==> config.mk <==
export PLATFORM = asap7
export DESIGN_NAME = neuron_activation_unit
export DESIGN_NICKNAME = d
export VERILOG_FILES = /design/src/rtl/neuron_activation_unit_pkg.sv /design/src/rtl/act_sigmoid_lut.sv /design/src/rtl/neuron_activation_unit.sv
export SDC_FILE = /design/constraint.sdc
export NUM_CORES = 1
export LEC_CHECK = 0
export BUFFER_PORTS_ARGS = -buffer_cell BUFx2_ASAP7_75t_R
export CAP_MARGIN = 20
export CORE_UTILIZATION = 35
export CORNER = TC
export DETAILED_ROUTE_END_ITERATION = 8
export GPL_TIMING_DRIVEN = 0
export HOLD_SLACK_MARGIN = 2.0
export PLACE_DENSITY = 0.72
export SETUP_SLACK_MARGIN = 2.0
export SLEW_MARGIN = 20
export SYNTH_ARGS = -nofsm -noshare
export SYNTH_HDL_FRONTEND = slang
export SYNTH_HIERARCHICAL = 1
export SYNTH_MINIMUM_KEEP_SIZE = 0
export SYNTH_SLANG_ARGS = --single-unit
==> constraint.sdc <==
# times in ps, capacitances in fF
create_clock -name clk -period 140 [get_ports clk]
set_input_delay 21 -clock clk [delete_from_list [all_inputs] [get_ports clk]]
set_output_delay 21 -clock clk [all_outputs]
set_load 10 [all_outputs]
==> src/rtl/neuron_activation_unit_pkg.sv <==
// Shared defaults, activation-type names and the elaboration-time sigmoid
// helper for the neuron activation stage.
package neuron_activation_unit_pkg;

    localparam int DEF_DATA_W   = 16;
    localparam int DEF_WINT_W   = 1;
    localparam int DEF_SIG_SIZE = 5;
    localparam int DEF_FRAC     = DEF_DATA_W - 1 - DEF_WINT_W;

    localparam string ACT_RELU         = "relu";
    localparam string ACT_SIGMOID      = "sigmoid";
    localparam string ACT_SIGMOID_HALF = "sigmoid_half";

    // round-half-up of 2^frac / (1 + e^-x), x = k / 2^shift; e^|x| by Taylor
    // series so the table needs no math library at elaboration
    function automatic int sigmoid_entry(input int k, input int frac, input int shift);
        real x;
        real ax;
        real term;
        real e_pos;
        real e_neg;
        x     = real'(k) / real'(1 << shift);
        ax    = (x < 0.0) ? -x : x;
        term  = 1.0;
        e_pos = 1.0;
        for (int n = 1; n < 48; n++) begin
            term  = term * ax / real'(n);
            e_pos = e_pos + term;
        end
        e_neg = (x < 0.0) ? e_pos : 1.0 / e_pos;
        return $rtoi(real'(1 << frac) / (1.0 + e_neg) + 0.5);
    endfunction

endpackage

==> src/rtl/act_sigmoid_lut.sv <==
// Sigmoid ROM with code saturation: full offset-binary table, or half table
// plus sigmoid(-x) = 1 - sigmoid(x) symmetry when HALF is set.
module act_sigmoid_lut
    import neuron_activation_unit_pkg::*;
#(
    parameter int DATA_W   = DEF_DATA_W,
    parameter int WINT_W   = DEF_WINT_W,
    parameter int SIG_SIZE = DEF_SIG_SIZE,
    parameter bit HALF     = 1'b0
) (
    input  logic [WINT_W+SIG_SIZE-1:0] code_in,
    output logic [DATA_W-1:0]          act
);

    localparam int FRAC     = DATA_W - 1 - WINT_W;
    localparam int SHIFT    = SIG_SIZE - 2 - WINT_W;
    localparam int HALF_OFS = 2 ** (SIG_SIZE - 1);
    localparam int ENTRIES  = HALF ? HALF_OFS + 1 : 2 * HALF_OFS;

    typedef logic [ENTRIES-1:0][DATA_W-1:0] rom_t;

    function automatic rom_t build_rom();
        rom_t rom;
        for (int i = 0; i < ENTRIES; i++) begin
            rom[i] = DATA_W'(sigmoid_entry(HALF ? i : i - HALF_OFS, FRAC, SHIFT));
        end
        return rom;
    endfunction

    localparam rom_t ROM = build_rom();

    logic [WINT_W:0]     int_bits;
    logic                ovf;
    logic [SIG_SIZE-1:0] code;
    logic [SIG_SIZE-1:0] idx;
    logic [DATA_W-1:0]   entry;

    // NOTE: every always_comb output gets a value on every path (defaults
    // first) so no latch is inferred.
    always_comb begin
        idx      = '0;
        int_bits = code_in[WINT_W+SIG_SIZE-1 -: WINT_W+1];
        ovf      = !((&int_bits) || !(|int_bits));
        if (ovf) begin
            code = {int_bits[WINT_W], {(SIG_SIZE-1){~int_bits[WINT_W]}}};
        end else begin
            code = code_in[SIG_SIZE-1:0];
        end

        if (HALF) begin
            // magnitude of the most negative code is representable unsigned
            idx   = code[SIG_SIZE-1] ? -code : code;
            entry = ROM[idx];
            act   = code[SIG_SIZE-1] ? DATA_W'(1 << FRAC) - entry : entry;
        end else begin
            idx   = {~code[SIG_SIZE-1], code[SIG_SIZE-2:0]};
            entry = ROM[idx];
            act   = entry;
        end
    end

endmodule

==> src/rtl/neuron_activation_unit.sv <==
// Registered activation stage of one neuron: ReLU, full sigmoid ROM or
// half sigmoid ROM, one cycle from in_valid to out_valid.
module neuron_activation_unit
    import neuron_activation_unit_pkg::*;
#(
    parameter int    DATA_W   = DEF_DATA_W,
    parameter int    WINT_W   = DEF_WINT_W,
    parameter int    SIG_SIZE = DEF_SIG_SIZE,
    parameter string ACT_TYPE = ACT_RELU
) (
    input  logic                  clk,
    input  logic                  rst,
    input  logic                  in_valid,
    input  logic [2*DATA_W-1:0]   sum_in,
    output logic [DATA_W-1:0]     act_out,
    output logic                  out_valid
);

    localparam int FRAC        = DATA_W - 1 - WINT_W;
    localparam int MSB         = 2 * DATA_W - 1;
    localparam int RELU_OVF_LO = FRAC + DATA_W - 1;

    logic [DATA_W-1:0] act_fn;
    logic [DATA_W-1:0] act_d, act_q;
    logic              valid_d, valid_q;
    logic              unused_sum;

    assign unused_sum = ^sum_in;

    generate
        if (ACT_TYPE == ACT_RELU) begin : g_relu
            always_comb begin
                if (sum_in[MSB]) begin
                    act_fn = '0;
                end else if (|sum_in[MSB-1:RELU_OVF_LO]) begin
                    act_fn = {1'b0, {(DATA_W-1){1'b1}}};
                end else begin
                    act_fn = {1'b0, sum_in[RELU_OVF_LO-1:FRAC]};
                end
            end
        end else if (ACT_TYPE == ACT_SIGMOID) begin : g_sigmoid
            act_sigmoid_lut #(
                .DATA_W   (DATA_W),
                .WINT_W   (WINT_W),
                .SIG_SIZE (SIG_SIZE),
                .HALF     (1'b0)
            ) u_lut (
                .code_in (sum_in[MSB -: WINT_W+SIG_SIZE]),
                .act     (act_fn)
            );
        end else if (ACT_TYPE == ACT_SIGMOID_HALF) begin : g_sigmoid_half
            act_sigmoid_lut #(
                .DATA_W   (DATA_W),
                .WINT_W   (WINT_W),
                .SIG_SIZE (SIG_SIZE),
                .HALF     (1'b1)
            ) u_lut (
                .code_in (sum_in[MSB -: WINT_W+SIG_SIZE]),
                .act     (act_fn)
            );
        end else begin : g_bad_act_type
            $error("neuron_activation_unit: unsupported ACT_TYPE");
            assign act_fn = '0;
        end
    endgenerate

    always_comb begin
        act_d   = act_q;
        valid_d = in_valid;
        if (in_valid) begin
            act_d = act_fn;
        end
    end

    // NOTE: sequential state uses non-blocking assignments so every flop
    // samples its pre-edge inputs regardless of block ordering.
    always_ff @(posedge clk) begin
        if (rst) begin
            act_q   <= '0;
            valid_q <= 1'b0;
        end else begin
            act_q   <= act_d;
            valid_q <= valid_d;
        end
    end

    assign act_out   = act_q;
    assign out_valid = valid_q;

endmodule

# Yosys cells after proc, flatten, opt, wreduce, memory -nomap -nowiden
# Cells that the tools add are included.
# totals
input_bits,35
out_inout_bits,17
reg_bits,17
word_cells,5
# op_classes
mux,2
reduce_logical,1
# ops
cell,count
15-bit 2-to-1 mux,2
2-bit OR reduction,1

# Depth between registers and ports, before layout
# Gate-level depths: netlist of run 1.
# depth
ltp_word,3
ltp_mapped,5

# Least setup slack after synthesis of run 1
# OpenSTA, ideal clock, no wires.
# synth_timing
kind,register to register
startpoint,reg act_out[10] (netlist name)
endpoint,"reg act_q[10], in the netlist act_out[10]"
path_stages_with_launch,4
setup_time_ps,17.5
period_less_slack_ps,170.4
t_required_ps,122.5
path_buffers,0
arrival_time_ps,153.0
slack_ps,-30.4
path_cell_list,DFFHQNx1 -> INVx1 -> OA21x2 -> OA21x2
# synth_lines
element,line_no,text
to (signal assigned),neuron_activation_unit.sv:82,act_q <= act_d;
to (decl),neuron_activation_unit.sv:24,"logic [DATA_W-1:0] act_d, act_q;"

# Worst setup path in the final report of run 1
# layout_timing
startpoint,"reg act_q[0], in the netlist act_out[0]"
endpoint,out act_out[0]
# layout_lines
element,line_no,text
to (decl),neuron_activation_unit.sv:15,"output logic [DATA_W-1:0] act_out,"
# No word-level cell between the ends.

==> impl_metrics.py, run 1 <==
metrics = {
    "status": {
        "outcome": "finished with violations",
        "failed_checks": "setup timing",
    },
    "sta": {
        "rsz0062_at_grt": "true",
        "max_freq_mhz": 6140,
        "hold-worst-slack_ps": 7.53,
        "slew_violations": 0,
        "relSlewSlack": 0.840,
        "worst_pin_slew_ps": 51.3,
        "finClkSkew_ps": 0,
        "period_minus_slack_ps": 163,
        "setup_slack_ps": -23.0,
        "final_hold_viol_count": 0,
        "finalSetupViolations": 17,
        "period_share": 1.16,
    },
    "power_and_ir_drop": {
        "switching_share": 0.317,
        "power_density_nw_per_um2": 20900,
        "vdd_drop_max_mv": 8.11,
        "leakage_uw": 0.0179,
        "seqPwrFrac": 0.420,
        "p_sw_uw": 113,
        "p_int_uw": 243,
        "power.share.clock": 0.220,
        "combPwrFrac": 0.361,
        "fin_total_pwr_uw": 356,
    },
    "cells_and_area": {
        "layout.cells.non_filler": 174,
        "nFillCells": 141,
        "diodes": 0,
        "layout_commonest_cell": "BUFx2",
        "most-common-layout-cells": "BUFx2 (42), OA21x2 (30), BUFx6f (18)",
        "syn2layout_area_growth_pct": 80.8,
        "drive_gt1_frac": 0.855,
        "final_nets": 174,
    },
    "synth": {
        "ys_warn_count": 32,
        "ys_seq_elements": 16,
        "syn_inst": 72,
        "synth_cell_types": 10,
        "netlist.top_cell.by_area": "DFFHQNx1",
        "yosysSeqAreaShare": 0.495,
        "synth.area.top_cells": "DFFHQNx1 (49%), OA21x2 (32%), INVx1 (7.4%)",
        "synth.avg_cell_area_sq_um": 0.131,
        "syn_nets": 107,
        "synth_top_area_share": 0.495,
        "netlist_area_sq_um": 9.43,
    },
    "drt": {
        "dr_wl_m3_um": 102,
        "drt_wl_total_um": 220,
        "routed_via_density": 4.57,
        "m4_length_um": 26,
        "wl_m2_um": 80,
        "first_iter_violations": 20,
        "ant_nets": 0,
        "avgRoutedWirePerCell_um": 1.26,
        "firstDrtPassIters": 2,
        "num_vias": 795,
        "post-route-drc-count": 0,
    },
    "floorplan": {
        "die_h_um": 7.19,
        "fp.dieArea_sq_um": 51.7,
        "pin_count": 52,
        "rows": 18,
        "initial_core_util": 0.378,
        "die_w_um": 7.19,
        "coreArea_sq_um": 24.9,
    },
    "min_path": {
        "min_from": "in_valid",
        "hp-class": "input pin to register",
    },
    "place": {
        "dp_cells": 143,
        "io_buffers": 35,
        "gp_congestion": 0.486,
        "dpl.hpwl_um": 155,
        "dp_slack_ps": -22.9,
    },
    "clock_tree": {
        "numCtsBuffers": 3,
        "htreeDepth": 1,
        "root_buffer": "BUFx2",
        "cts_tree": "done",
        "max-clock-path-buffers": 2,
        "clock_latency_ps": 43,
        "cts.sinks": 16,
        "clk_pin_slew_ps": 28,
    },
    "global_routing": {
        "grt_pass1_wl_um": 368,
        "grt_pass1_vias": 911,
        "grt_max_degree": 11,
        "grtUsageTotal": 0.0567,
        "grt_overflow_total": 0,
    },
    "job": {
        "maxCapViolations": 0,
    },
    "critical_path": {
        "critPathMaxFanout": 2,
        "start_kind": "register",
        "r2r_start": "act_out[7]",
        "crit_start": "act_out[0]",
        "arrival_ps": 142,
        "worst_ep_required_time_ps": 119,
        "critPathCaptureType": "output pin",
        "worstSetupPathType": "register to output pin",
    },
}
## path summary, 6_finish.rpt
kind / endpoint / slack [ps] / cells after the start
worst max-delay path: act_out[0] / -23 / 2
worst min-delay path: out_valid / 8 / 4
worst max register to register: act_out[7] / -10 / 5
worst min register to register: act_out[3] / 83 / 3
## power by group through the flow
stage	Sequential (uW)	Clock (uW)	Combinational [uW]
4_1_cts	149	80.0	126
3_3_place_gp	155	0	96.4
6_report	149	78.2	128
3_5_place_dp	155	0	97.2
5_1_grt	150	83.7	133
2_1_floorplan	155	0	74.3
## flip-flops by register name, summed over array words and instances, names as in the netlist
signal / flops
act_out: 15
out_valid: 1
## timing repair
item | 4_1_cts | 5_1_grt
setup buffers | 6 | 5
endpoints found under the hold margin | 16 | 0
hold buffers | 18 | 0
pin swaps | 0 | 0
setup endpoints to repair | 16 | 21
resized for setup | 48 | 0
## cell usage after synthesis (all sizes together)
library cell	instances
TIELO	1
INV	17
OA21	30
BUF	5
AOI21	1
OR3	1
NOR2	1
DFFHQN	16
## cells by family (layout without fill, tap and decap cells)
family,Yosys count,count (layout),share of synthesized area
other,1,1,0.00464
DFF,16,16,0.495
and+or+nand+nor,2,2,0.0201
buffers and inverters,22,88,0.144
AOI/OAI and AO/OA,31,31,0.337
## layout make-up
| type | instances | area, sq um | share of cell area |
|---|---|---|---|
| plain buffers | 5 | 0.700 | 0.0410 |
| tie cells | 1 | 0.0437 | 0.00256 |
| repair buffers | 62 | 5.82 | 0.341 |
| multi-input cells | 33 | 3.37 | 0.197 |
| clock buffers | 4 | 0.335 | 0.0197 |
| flip-flops and latches | 16 | 4.67 | 0.274 |
| well taps | 36 | 1.05 | 0.0615 |
| inverters | 17 | 1.08 | 0.0632 |
## metrics by stage
stage	area, sq um	util	setup TNS (ps)
after floorplan	9.86	-	-79.4
after global placement	13.5	0.540	-198
after detailed placement	13.5	0.540	-219
after CTS	16.8	0.674	-324
after global routing	17.1	0.684	-421
final	17.1	0.684	-324
## routing by layer
metal / track usage / share of wire / up-vias
M7: 0 / 0 / -
M6: 0 / 0 / 0
M5: 0.0226 / 0.050 / 0
M4: 0.0385 / 0.12 / 15
M3: 0.115 / 0.46 / 49
M2: 0.102 / 0.36 / 376
M1: - / - / 355
## critical path: stages (launching register included)
cell,delay [ps]
DFFHQNx1,62
INVx3,13
BUFx6f,23
No activity file was read; power rests on OpenSTA's default activity.
==> run 2: changes to the inputs <==
--- a/config.mk
+++ b/config.mk
@@ -13,7 +13,7 @@
 export GPL_TIMING_DRIVEN = 0
 export HOLD_SLACK_MARGIN = 2.0
 export PLACE_DENSITY = 0.72
-export SETUP_SLACK_MARGIN = 2.0
+export SETUP_SLACK_MARGIN = 15.0
 export SLEW_MARGIN = 20
 export SYNTH_ARGS = -nofsm -noshare
 export SYNTH_HDL_FRONTEND = slang
==> impl_metrics.py, run 2 (synthesized netlist as in run 1, its figures left out) <==
metrics = {
    "power_and_ir_drop": {
        "p_sw_uw": 113,
        "switching_share": 0.317,
        "vdd_drop_max_mv": 8.11,
        "seqPwrFrac": 0.421,
        "power_density_nw_per_um2": 21000,
        "combPwrFrac": 0.358,
        "leakage_uw": 0.0177,
        "power.share.clock": 0.221,
        "p_int_uw": 242,
    },
    "critical_path": {
        "reg2reg_slack_ps": 2,
        "critPathMaxFanout": 2,
        "arrival_ps": 142,
        "worstSetupPathType": "register to output pin",
        "timing.rr.end": "act_out[9]",
        "start_kind": "register",
        "crit_start": "act_out[0]",
        "r2r_start": "act_out[9]",
        "r2r_cells": 4,
        "cp-endpoint": "act_out[0]",
        "worst_ep_required_time_ps": 119,
        "critPathCaptureType": "output pin",
    },
    "clock_tree": {
        "cts_tree": "done",
        "clk_pin_slew_ps": 28,
        "root_buffer": "BUFx2",
        "cts.sinks": 16,
        "htreeDepth": 1,
        "numCtsBuffers": 3,
        "max-clock-path-buffers": 2,
        "clock_latency_ps": 43,
    },
    "cells_and_area": {
        "nFillCells": 137,
        "most-common-layout-cells": "BUFx2 (41), OA21x2 (30), BUFx6f (18)",
        "multiInputGateArea_sq_um": 3.37,
        "final_nets": 172,
        "layout_commonest_cell": "BUFx2",
        "regArea_sq_um": 4.67,
        "layout.cells.non_filler": 172,
        "drive_gt1_frac": 0.853,
        "diodes": 0,
        "largest_reg_flops": 15,
        "syn2layout_area_growth_pct": 79.1,
    },
    "floorplan": {
        "die_h_um": 7.19,
        "fp.dieArea_sq_um": 51.7,
        "pin_count": 52,
        "initial_core_util": 0.378,
        "die_w_um": 7.19,
        "coreArea_sq_um": 24.9,
        "rows": 18,
    },
    "global_routing": {
        "grt_overflow_total": 0,
        "grt_pass1_vias": 906,
        "grt_pass1_wl_um": 368,
        "grt_max_degree": 11,
        "grtUsageTotal": 0.0565,
    },
    "place": {
        "dp_cells": 143,
        "dp_slack_ps": -22.9,
        "dpl.hpwl_um": 155,
        "gp_congestion": 0.486,
        "io_buffers": 35,
    },
    "sta": {
        "period_share": 1.17,
        "finClkSkew_ps": 0,
        "rsz0062_at_grt": "true",
        "final_hold_viol_count": 0,
        "setup_slack_ps": -23.3,
        "totalNegativeSetupSlack_ps": -315,
        "relSlewSlack": 0.840,
        "worst_pin_slew_ps": 51.3,
        "period_minus_slack_ps": 163,
        "finalSetupViolations": 16,
        "max_freq_mhz": 6120,
        "slew_violations": 0,
    },
    "drt": {
        "drt_wl_total_um": 218,
        "post-route-drc-count": 0,
        "avgRoutedWirePerCell_um": 1.27,
        "routed_via_density": 4.60,
        "ant_nets": 0,
        "first_iter_violations": 24,
        "firstDrtPassIters": 2,
        "num_vias": 792,
    },
    "status": {
        "failed_checks": "setup timing",
        "outcome": "finished with violations",
    },
    "min_path": {
        "hp-class": "input pin to register",
    },
    "job": {
        "maxCapViolations": 0,
    },
}
[run 2: changes by cell type in the layout (fill, tap and decap cells not counted), sizes merged]
cell and change:
BUF -2
[run 2: critical path: stages (launching register included)]
cell and delay (ps):
DFFHQNx1 62, INVx3 13, BUFx6f 23
[run 2: stage by stage]
step	utilization	hold WS, ps	power, uW	area (sq um)
6_report	0.678	7.10	355	16.9
5_1_grt	0.678	5.53	365	16.9
4_1_cts	0.671	6.26	355	16.7
3_5_place_dp	0.540	36.4	252	13.5
3_3_place_gp	0.540	35.7	251	13.5
2_1_floorplan	-	16.5	229	9.86
[run 2: worst min path at each step]
stage | from | endpoint | cells past startpoint
2_1_floorplan | rst | out_valid | 1
3_3_place_gp | rst | out_valid | 2
3_5_place_dp | rst | out_valid | 2
4_1_cts | in_valid | out_valid | 4
5_1_grt | in_valid | out_valid | 4
6_report | in_valid | out_valid | 4
[run 2: final cells by class]
cell class | count | area share
timing repair buffer | 60 | 0.335
buffer | 5 | 0.0414
tap | 36 | 0.0621
sequential | 16 | 0.276
multi-input combinational | 33 | 0.199
inverter | 17 | 0.0638
tie | 1 | 0.00259
clock buffer | 4 | 0.0198
[run 2: per-layer routing]
layer  GRT usage  vias up  part of all wire  wire length [um]
M4        0.0377       15              0.11                23
M1             -      351                 -                 -
M6             0        0                 0                 0
M7             0        -                 0                 0
M5        0.0226        0             0.050                11
M3         0.116       47              0.47               102
M2         0.100      379              0.37                80
[run 2: power groups by stage]
stage	Sequential (uW)	Combinational, uW	Clock [uW]
after global placement	155	96.4	0
after CTS	149	126	80.0
after global routing	150	131	83.7
after floorplan	155	74.3	0
after detailed placement	155	97.2	0
final	149	127	78.5
[run 2: repair_timing]
action	in CTS	in global routing
setup buffers	6	5
gates cloned	0	0
pin swaps	0	1
endpoints found under the hold margin	16	0
hold buffers	17	0
endpoints found under the setup margin	16	28
gates resized for setup	48	0
